[src/rtl/rmii_rx_fcs_check.sv]
// RMII 100 Mb/s receive front end: strips preamble/SFD, packs dibits into bytes,
// streams them out one byte behind the wire and checks the CRC-32 residue at frame end.
module rmii_rx_fcs_check #(
  parameter int unsigned MIN_LEN = 64,
  parameter int unsigned MAX_LEN = 1522,
  parameter logic [31:0] RESIDUE = 32'hDEBB20E3
) (
  input  logic        clk,
  input  logic        rst_n,
  input  logic        rx_dv,
  input  logic [1:0]  rxd,
  output logic [7:0]  m_data,
  output logic        m_valid,
  output logic        m_last,
  output logic        frame_done,
  output logic        fcs_ok,
  output logic        err_runt,
  output logic        err_giant,
  output logic        err_align,
  output logic [10:0] frame_len
);

  localparam logic [31:0] POLY  = 32'hEDB88320;
  localparam logic [10:0] MIN_L = 11'(MIN_LEN);
  localparam logic [10:0] MAX_L = 11'(MAX_LEN);

  typedef enum logic [1:0] {
    S_IDLE,
    S_PREAMBLE,
    S_DATA,
    S_DROP
  } state_t;

  state_t      r_state;
  logic [31:0] r_crc;
  logic [5:0]  r_part;
  logic [1:0]  r_dib;
  logic [7:0]  r_hold;
  logic        r_hold_vld;
  logic [10:0] r_bytes;

  logic [31:0] w_crc_next;
  logic [7:0]  w_byte;
  logic        w_runt;
  logic        w_giant;
  logic        w_align;

  function automatic logic [31:0] crc_dibit(input logic [31:0] c, input logic [1:0] d);
    logic [31:0] r;
    r = c;
    for (int unsigned i = 0; i < 2; i++) begin
      if (r[0] ^ d[i]) r = (r >> 1) ^ POLY;
      else             r = r >> 1;
    end
    return r;
  endfunction

  always_comb begin
    w_crc_next = crc_dibit(r_crc, rxd);
    w_byte     = {rxd, r_part};
    w_runt     = (r_bytes < MIN_L);
    w_giant    = (r_bytes > MAX_L);
    w_align    = (r_dib != 2'd0);
  end

  always_ff @(posedge clk or negedge rst_n) begin
    if (!rst_n) begin
      r_state    <= S_DROP;
      r_crc      <= '1;
      r_part     <= '0;
      r_dib      <= '0;
      r_hold     <= '0;
      r_hold_vld <= 1'b0;
      r_bytes    <= '0;
      m_data     <= '0;
      m_valid    <= 1'b0;
      m_last     <= 1'b0;
      frame_done <= 1'b0;
      fcs_ok     <= 1'b0;
      err_runt   <= 1'b0;
      err_giant  <= 1'b0;
      err_align  <= 1'b0;
      frame_len  <= '0;
    end else begin
      m_valid    <= 1'b0;
      m_last     <= 1'b0;
      frame_done <= 1'b0;
      case (r_state)
        S_DROP: begin
          if (!rx_dv) r_state <= S_IDLE;
        end
        S_IDLE: begin
          if (rx_dv) r_state <= (rxd == 2'b01) ? S_PREAMBLE : S_DROP;
        end
        S_PREAMBLE: begin
          if (!rx_dv) begin
            r_state <= S_IDLE;
          end else begin
            case (rxd)
              2'b01: r_state <= S_PREAMBLE;
              2'b11: begin
                r_state    <= S_DATA;
                r_crc      <= '1;
                r_part     <= '0;
                r_dib      <= '0;
                r_bytes    <= '0;
                r_hold_vld <= 1'b0;
              end
              default: r_state <= S_DROP;
            endcase
          end
        end
        S_DATA: begin
          if (rx_dv) begin
            r_crc <= w_crc_next;
            r_dib <= r_dib + 2'd1;
            if (r_dib == 2'd3) begin
              // Hold one byte back so the final byte can carry m_last once rx_dv drops.
              r_hold     <= w_byte;
              r_hold_vld <= 1'b1;
              if (r_hold_vld) begin
                m_data  <= r_hold;
                m_valid <= 1'b1;
              end
              if (r_bytes != 11'h7FF) r_bytes <= r_bytes + 11'd1;
            end else begin
              r_part[{r_dib, 1'b0} +: 2] <= rxd;
            end
          end else begin
            if (r_hold_vld) begin
              m_data  <= r_hold;
              m_valid <= 1'b1;
              m_last  <= 1'b1;
            end
            frame_done <= 1'b1;
            fcs_ok     <= (r_crc == RESIDUE) & ~w_runt & ~w_giant & ~w_align;
            err_runt   <= w_runt;
            err_giant  <= w_giant;
            err_align  <= w_align;
            frame_len  <= r_bytes;
            r_hold_vld <= 1'b0;
            r_part     <= '0;
            r_dib      <= '0;
            r_state    <= S_IDLE;
          end
        end
        default: r_state <= S_DROP;
      endcase
    end
  end

endmodule

[config.mk]
export PLATFORM = asap7
export DESIGN_NAME = rmii_rx_fcs_check
export DESIGN_NICKNAME = d
export VERILOG_FILES = /design/src/rtl/rmii_rx_fcs_check.sv
export SDC_FILE = /design/constraint.sdc
export NUM_CORES = 1
export LEC_CHECK = 0
export BUFFER_PORTS_ARGS = -buffer_cell BUFx2_ASAP7_75t_R
export CORE_UTILIZATION = 50
export CORNER = TC
export DETAILED_ROUTE_END_ITERATION = 8
export PLACE_DENSITY_LB_ADDON = 0.05
export RECOVER_POWER = 50
export SYNTH_ARGS = -nofsm -noshare
export SYNTH_HDL_FRONTEND = slang
export SYNTH_SLANG_ARGS = --single-unit
[constraint.sdc]
# times in ps, capacitances in fF
create_clock -name clk -period 570 [get_ports clk]
set_input_delay 28.5 -clock clk [delete_from_list [all_inputs] [get_ports clk]]
set_output_delay 28.5 -clock clk [all_outputs]
set_load 0.5 [all_outputs]
Word-level counts from Yosys, hierarchy flattened. Index checks and enable logic that the tools add are counted.

Bits in latches: 0. ROM bits: 0. RAM bits: 0. Input bits: 5. Bits in registers: 88. Memories kept: 0.

Multiply operators: 0. Reduce and logical (&&, ||, !) cells: 13. Bitwise logic cells: 11. Add/subtract/negate cells: 3. Div/mod/pow operators: 0. Shifts and indexed selects: 2. Order comparisons: 2. Multiplexer cells: 44. Eq/ne operators: 18.

Operators by type and width (count): 2-to-1 mux 32 bit (5); case mux 32 bit (2 select lines) (1); 2-to-1 mux 11 bit (5); == test 32 bit (second input constant) (1); inverter 13 -> 14 bit (2); 2-to-1 mux 6 bit (4); 2-to-1 mux 8 bit (3); case mux 11 bit (2 select lines) (1); 2-to-1 mux 2 bit (7); != test 2 bit (second input constant) (7); 2-to-1 mux 1 bit (12); case mux 6 bit (2 select lines) (1); AND reduction 4 bit (3); adder 11 x 1 -> 11 bit (second input constant) (1); > comparator 11 bit (second input constant) (1); less-than comparator 11 x 7 -> 1 bit (second input constant) (1); != test 11 bit (second input constant) (1); == test 2 bit (second input constant) (4); case mux 2 bit (2 select lines) (2); bitwise mux 6 bit (1); != test 3 bit (second input constant) (2); case mux 2 bit (3 select lines) (1); AND reduction 2 bit (3); AND reduction 3 bit (2); 14 further kinds (22).

Depth between registers and ports, before layout. Gate-level depths: netlist (run 1).

Depth in word-level cells: 6. Mapped depth: 7. Mapped depth without buffers: 5.

Least setup slack after synthesis (run 1). OpenSTA, ideal clock, no wires.

Path kind: register to register. From: register r_bytes[1]. To: register r_bytes[10]. Slack: 264.5 ps. Period minus slack after synthesis: 305.5 ps. Cell stages (with the launch flop): 6. Data arrival time: 284.9 ps. Setup time: 20.6 ps. Cell sequence: DFFASRHQNx1 -> OR4x1 -> OR5x1 -> AO21x1 -> NAND2x1 -> AO221x2.

Word-level cells in the longest chain between the ends: 5. Elaborated cells on any way between the ends: 8. Classes of those cells: add/sub (1); eq/ne (2); mux (4); reduce/logical (1).

Ends and longest elaborated chain: from (decl) (line 40) `logic [10:0] r_bytes;`; from (signal assigned) (line 125) `if (r_bytes != 11'h7FF) r_bytes <= r_bytes + 11'd1;`; adder 11 x 1 -> 11 bit (line 125); 2-to-1 mux 11 bit (line 125); 2-to-1 mux 11 bit (line 117) `if (r_dib == 2'd3) begin`; 2-to-1 mux 11 bit (line 114) `if (rx_dv) begin`; case mux 11 bit (2 select lines) (line 88) `case (r_state)`.

Parallel ways exist; a longest one is shown, timed or not. The select of a mux whose other input is x is not followed. A chain may end at the register's enable or synchronous reset.

Worst setup path after layout (run 1).
From: register r_state[0]. To: register fcs_ok.

Word-level cells in the longest chain between the ends: 2.

Ends and longest elaborated chain: from (decl) (line 34) `state_t r_state;`; from (signal assigned) (line 93) `if (rx_dv) r_state <= (rxd == 2'b01) ? S_PREAMBLE : S_DROP;`; == test 2 bit (line 88); AND reduction 2 bit (no line); to (signal assigned) (line 136) `fcs_ok <= (r_crc == RESIDUE) & ~w_runt & ~w_giant & ~w_align;`; to (decl) (line 16) `output logic fcs_ok,`.

Every way passes these cells.

==> out/qor.yml, run 1 <==
clock_network:
  htree_levels: 3
  post-cts-setup-buffers: 0
  cts_made_buffers: 9
  cts.path.max_buffers: 2
  insertion_delay_ps: 64
  tritoncts: "done"
  clkTransAtPathRegs_ps: 26
  cts.sinks: 88
  cts_root_buf: "BUFx4"
cells_and_area:
  area_growth_pct: 14.79
  layout.nets: 501
  layout-drive-gt1-share_pct: 25.55
  fillCellCount: 585
  antennaDiodeCount: 0
worst_setup_path:
  critPathKind: "flop to flop"
  critPathLaunchType: "flop"
  crit_path_end_kind: "flop"
  crit_fanout: 31
  critPathArrivalTime_ps: 395
  crit_required_ps: 620
sta:
  fmax_mhz: 2898
  setup_tns_ps: 0
  setup_viol: 0
  finalCritPeriodShare_pct: 60.54
  layout_min_cycle_time_ps: 345.1
  slew_headroom_pct: 20.94
  finalMaxSlewViolations: 0
  tightest_slew_ps: 253.0
  finClkSkew_ps: 5.021
  finalHoldViolCount: 0
  rsz0062_at_grt: "no"
  fin_ws_ps: 224.9
yosys:
  synth_seq_area_share_pct: 54.22
  synth.most_common_cell: "DFFASRHQNx1"
  synth_top_area_cell: "DFFASRHQNx1"
  syn_area_sq_um: 61.53
  ys_top_cells_by_count: "DFFASRHQNx1 (88), INVx1 (63), NAND2x1 (33)"
  synth_top_area_share_pct: 54.22
  synth.distinct_cells: 29
  synth_ff_type: "DFFASRHQNx1"
  netlist_top_cells_area: "DFFASRHQNx1 (54%), AOI22x1 (7.6%), OA21x2 (5.0%)"
  ys_ff_latch: 88
  yosysWarnings: 1
  synth_cells: 380
  synthArstFlopShare_pct: 100.0
  syn_avg_cell_area_sq_um: 0.1619
floorplanning:
  pin_count: 31
  fp.dieW_microns: 13.09
  core_sq_um: 119.0
  chipHeight_microns: 13.09
  num_rows: 40
  die-area_sq_um: 171.4
  initial_core_util_pct: 51.72
global_routing:
  grt_pass1_wl_microns: 1626
  grt-ovfl-total: 0
  grt_pass1_vias: 3410
  track_usage_pct: 7.487
  grt_max_degree: 47
placed_design:
  dp_hpwl_microns: 668.2
  portBuffers: 30
  place_congestion: 0.5269
  dp_worst_setup_slack_ps: 226.1
pwr:
  p_leak_nw: 43.48
  power.total_mw: 0.6123
  p_per_area_mw_per_mm2: 8670
  vdd_drop_max_mv: 3.848
worst_hold_path:
  hp-class: "input pin to flop"
drt:
  first_pass_iters: 4
  wl_per_cell_microns: 1.706
  m2_length_microns: 398
  drcViolationCount: 0
  drtIter0Drc: 107
  route.m3.wl_microns: 485
  ant_nets: 0
  wl_m4_microns: 76
  maxUsedRoutingLayer: "M5"
  vias_per_cell: 6.570
  num_vias: 3817
  routed_wl_microns: 991
job:
  max-cap-violations: 0
outcome:
  status: "finished, final reports clean"
[flip-flops by register name (all words and copies together) (netlist names)]
| name | flops |
|---|---|
| frame_len | 11 |
| r_hold | 8 |
| frame_done | 1 |
| err_runt | 1 |
| r_hold_vld | 1 |
| err_giant | 1 |
| r_part | 6 |
| err_align | 1 |
| m_data | 8 |
| r_bytes | 11 |
| m_valid | 1 |
| m_last | 1 |
| r_crc | 32 |
| r_state | 2 |
| r_dib | 2 |
| fcs_ok | 1 |
[cell families (layout without fill, tap and decap cells)]
logic type / after synthesis / count (layout) / share of synthesized area, %
xor gates and xnor gates: 22 / 22 / 5.735
DFF: 88 / 88 / 54.22
AOI/OAI and AO/OA: 100 / 100 / 19.98
and+or+nand+nor: 87 / 87 / 13.15
other: 1 / 88 / 0.07109
buffers and inverters: 82 / 116 / 6.848
[final timing paths]
path,from,endpoint,slack (ps),cells after the start
worst max-delay path,r_state[0]$_DFFE_PN1P_,fcs_ok$_DFFE_PN0P_,225,5
worst min-delay path,rx_dv,r_state[0]$_DFFE_PN1P_,14,3
worst max register to register,r_state[0]$_DFFE_PN1P_,fcs_ok$_DFFE_PN0P_,225,5
worst min register to register,r_crc[24]$_DFFE_PN1P_,r_crc[24]$_DFFE_PN1P_,57,1
max in group asynchronous,rst_n,frame_len[10]$_DFFE_PN0P_,378,3
min in group asynchronous,rst_n,r_bytes[7]$_DFFE_PN0P_,29,2
[worst max-delay path: stages, from the launching register on]
cell         delay, ps
DFFASRHQNx1         81
INVx1               19
OR3x1               37
INVx1              112
AND3x1              53
AO32x1              25
[through the flow]
step / area (sq um) / utilization, % / std cells / hold WS (ps)
after floorplan: 65.33 / - / 467 / 1.832
final: 70.63 / 59.36 / 581 / 13.65
after global placement: 68.67 / 57.72 / 561 / 57.34
after CTS: 70.65 / 59.39 / 581 / 5.414
after global routing: 70.63 / 59.36 / 581 / 10.83
after detailed placement: 68.67 / 57.72 / 561 / 56.82
[power by group]
group	total [mW]	switching, mW	internal (mW)	leakage [nW]
clock	0.108	0.0614	0.0464	2.05
combinational	0.209	0.0903	0.119	25.8
sequential	0.295	0.0507	0.245	15.6
[final cells by class]
class	instances	area, sq um	share of cell area (%)
clock buffer	12	1.371	1.941
timing repair buffer	37	2.726	3.860
tie	88	3.849	5.450
tap	80	2.333	3.303
sequential	88	33.36	47.23
multi-input combinational	209	23.91	33.86
clock inverter	4	0.3208	0.4542
inverter	63	2.756	3.902
[layout by cell type, fill, tap and decap left out]
cell type | netlist | final
DFFASRHQNx1 | 88 | 88
TIEHIx1 | 1 | 88
INVx1 | 63 | 63
BUFx2 | 18 | 36
NAND2x1 | 33 | 33
AOI22x1 | 32 | 32
OA21x2 | 30 | 30
AND3x1 | 11 | 11
XNOR2x2 | 11 | 11
XOR2x2 | 11 | 11
NOR2x1 | 9 | 9
AO21x1 | 9 | 9
BUFx4 | 0 | 9
AND2x2 | 8 | 8
AO32x1 | 8 | 8
AND4x1 | 7 | 7
OR4x1 | 7 | 7
AO221x2 | 7 | 7
OA211x2 | 6 | 6
OR3x1 | 4 | 4
OR5x1 | 3 | 3
OAI21x1 | 3 | 3
AOI21x1 | 3 | 3
AND5x1 | 2 | 2
INVx4 | 0 | 2
INVx3 | 0 | 2
BUFx3 | 0 | 2
OR2x2 | 1 | 1
AO221x1 | 1 | 1
AND2x4 | 1 | 1
NAND3x1 | 1 | 1
AOI211x1 | 1 | 1
BUFx8 | 0 | 1
BUFx10 | 0 | 1
[what timing repair did]
| action | CTS | global route |
|---|---|---|
| hold buffers | 4 | 0 |
| gates resized for setup | 0 | 0 |
| endpoints found under the hold margin | 19 | 0 |
[layer usage]
layer	global-route usage [%]	vias up
M6	0	0
M4	1.729	27
M2	18.15	2162
M1	-	1434
M3	14.43	194
M5	2.789	0
M7	0	-
Power figures use the tool's default switching activity.
==> run 2, diff against run 1 <==
- clock period: 570 -> 300 ps (I/O delays scaled with it)
==> run 2 against run 1 <==
  * Sequential share of layout area shrank 2.0 points
  * Via count grew 3.9%
  * Hold slack gained 0.93 ps
  * Maximum frequency grew 21%
  * Global-route usage grew 0.68 points
  * Sequential power grew 89%
  * First-iteration DRC count shrank 13%
  * Count of clock-buffer cells in the layout shrank 2
  * Critical path depth is the same
  * Register-to-register slack lost 210 ps
  * Non-clock buffer count grew 33
  * Critical path type unchanged
  * Largest power group unchanged
==> out/qor.yml, run 2 (synthesis results as in run 1) <==
sta:
  whs_ps: 14.59  # was 13.65 ps
  rsz0062_at_grt: "no"  # unchanged
  layout_min_cycle_time_ps: 285.3  # was 345.1 ps
  setup_viol: 0  # unchanged
  finalHoldViolCount: 0  # unchanged
  tightest_slew_ps: 261.4  # was 253.0 ps
  finalMaxSlewViolations: 0  # unchanged
  finClkSkew_ps: 4.460  # was 5.021 ps
  finalCritPeriodShare_pct: 95.09  # was 60.54%
  setup_tns_ps: 0  # unchanged
  slew_headroom_pct: 18.32  # was 20.94%
  fmax_mhz: 3505  # was 2898 MHz
cells_and_area:
  area_growth_pct: 19.83  # was 14.79%
  largest_register_ffs: 32  # unchanged
  layout-drive-gt1-share_pct: 30.34  # was 25.55%
  final_cell_mix: "DFFASRHQNx1 (88), TIEHIx1 (88), INVx1 (63)"  # unchanged
  antennaDiodeCount: 0  # unchanged
  top_register: "r_crc"  # unchanged
  layout.nets: 534  # was 501
  post-route-util_pct: 61.97  # was 59.36%
  fin_area_sq_um: 73.73  # was 70.63 sq um
  reg_top3: "r_crc (32), frame_len (11), r_bytes (11)"  # unchanged
floorplanning:
  fp.dieW_microns: 13.09  # unchanged
  pin_count: 31  # unchanged
  chipHeight_microns: 13.09  # unchanged
  die-area_sq_um: 171.4  # unchanged
  initial_core_util_pct: 51.72  # unchanged
  core_sq_um: 119.0  # unchanged
  num_rows: 40  # unchanged
global_routing:
  use_m2_pct: 18.36  # was 18.15%
  m4_usage_pct: 1.966  # was 1.729%
  track_usage_pct: 8.163  # was 7.487%
  grt_max_degree: 47  # unchanged
  use_m3_pct: 16.99  # was 14.43%
  grt_pass1_vias: 3743  # was 3,410
  grt_pass1_wl_microns: 1774  # was 1626 microns
  grt-ovfl-total: 0  # unchanged
  top_usage_layer: "M2"  # unchanged
clock_network:
  insertion_delay_ps: 65  # was 64 ps
  htree_levels: 3  # unchanged
  cts_root_buf: "BUFx4"  # unchanged
  cts_made_buffers: 9  # unchanged
  cts.sinks: 88  # unchanged
  post-cts-setup-buffers: 0  # unchanged
  clkTransAtPathRegs_ps: 29  # was 26 ps
  cts.path.max_buffers: 2  # unchanged
  tritoncts: "done"  # unchanged
placed_design:
  portBuffers: 30  # unchanged
  dp_hpwl_microns: 746.2  # was 668.2 microns
  place_area_sq_um: 71.00  # was 68.67 sq um
  place_congestion: 0.5814  # was 0.5269
pwr:
  p_per_area_mw_per_mm2: 16060  # was 8670 mW/mm^2
  vdd_drop_max_mv: 7.351  # was 3.848 mV
  p_leak_nw: 48.49  # was 43.48 nW
worst_setup_path:
  critPathKind: "flop to flop"  # unchanged
  crit_path_end_kind: "flop"  # unchanged
  critPathLaunchType: "flop"  # unchanged
  crit_fanout: 8  # was 31
  critPathArrivalTime_ps: 333  # was 395 ps
  crit_required_ps: 348  # was 620 ps
  rrSetupSlack_ps: 15  # was 225 ps
drt:
  routed_wl_microns: 1058  # was 991 microns
  wl_per_cell_microns: 1.723  # was 1.706 microns
  drcViolationCount: 0  # unchanged
  drtIter0Drc: 93  # was 107
  vias_per_cell: 6.456  # was 6.570
  num_vias: 3964  # was 3,817
  first_pass_iters: 4  # unchanged
  ant_nets: 0  # unchanged
job:
  max-cap-violations: 0  # unchanged
worst_hold_path:
  hp-class: "input pin to flop"  # unchanged
outcome:
  status: "finished, final reports clean"  # unchanged
## run 2: cell count changes in the layout (fill, tap and decap cells not counted), sizes merged
cell     previous run  this run
BUF                49        80
CKINVDC             0         1
INV                67        68
## run 2: worst paths after layout
kind,cells past startpoint,end,start
max,5,r_bytes[2]$_DFFE_PN0P_,r_bytes[7]$_DFFE_PN0P_
min,5,r_state[1]$_DFFE_PN1P_,rxd[0]
max reg2reg,5,r_bytes[2]$_DFFE_PN0P_,r_bytes[7]$_DFFE_PN0P_
min reg2reg,1,r_crc[29]$_DFFE_PN1P_,r_crc[29]$_DFFE_PN1P_
max in group asynchronous,4,frame_len[5]$_DFFE_PN0P_,rst_n
min in group asynchronous,3,fcs_ok$_DFFE_PN0P_,rst_n
## run 2: routing by layer
| layer | up-vias | wire (microns) |
|---|---|---|
| M7 | - | 0 |
| M6 | 0 | 0 |
| M5 | 0 | 30 |
| M4 | 28 | 76 |
| M3 | 164 | 549 |
| M2 | 2272 | 402 |
| M1 | 1500 | - |
## run 2: repair_timing
item,CTS,global route
gates resized for setup,0,1
hold buffers,10,1
hold endpoints to repair,27,1
setup endpoints to repair,0,3
## run 2: worst max-delay path: stages, from the launching register on
cell	delay [ps]
DFFASRHQNx1	65
OR4x1	46
OR5x1	62
AO21x1	35
NAND2x2	23
AO221x2	36
## run 2: power breakdown
group / switching, mW / internal [mW] / total (mW)
Sequential: 0.0920 / 0.465 / 0.557
Combinational: 0.181 / 0.237 / 0.418
Clock: 0.129 / 0.0805 / 0.210
Total: 0.403 / 0.782 / 1.18
## run 2: through the flow
stage | power [mW] | cells | setup slack, ps
2_1_floorplan | 0.8937 | 467 | 2.428
3_3_place_gp | 0.9794 | 587 | 18.05
3_5_place_dp | 0.9838 | 587 | 12.07
4_1_cts | 1.191 | 613 | 7.396
5_1_grt | 1.230 | 614 | 5.313
6_report | 1.184 | 614 | 14.72
## run 2: final cells by class
type / count / area [sq um]
sequential: 88 / 33.36
clock buffer: 10 / 1.123
tie: 88 / 3.849
tap: 80 / 2.333
timing repair buffer: 70 / 5.526
clock inverter: 6 / 0.8165
fill: 646 / 45.24
inverter: 63 / 2.756
multi-input combinational: 209 / 23.97
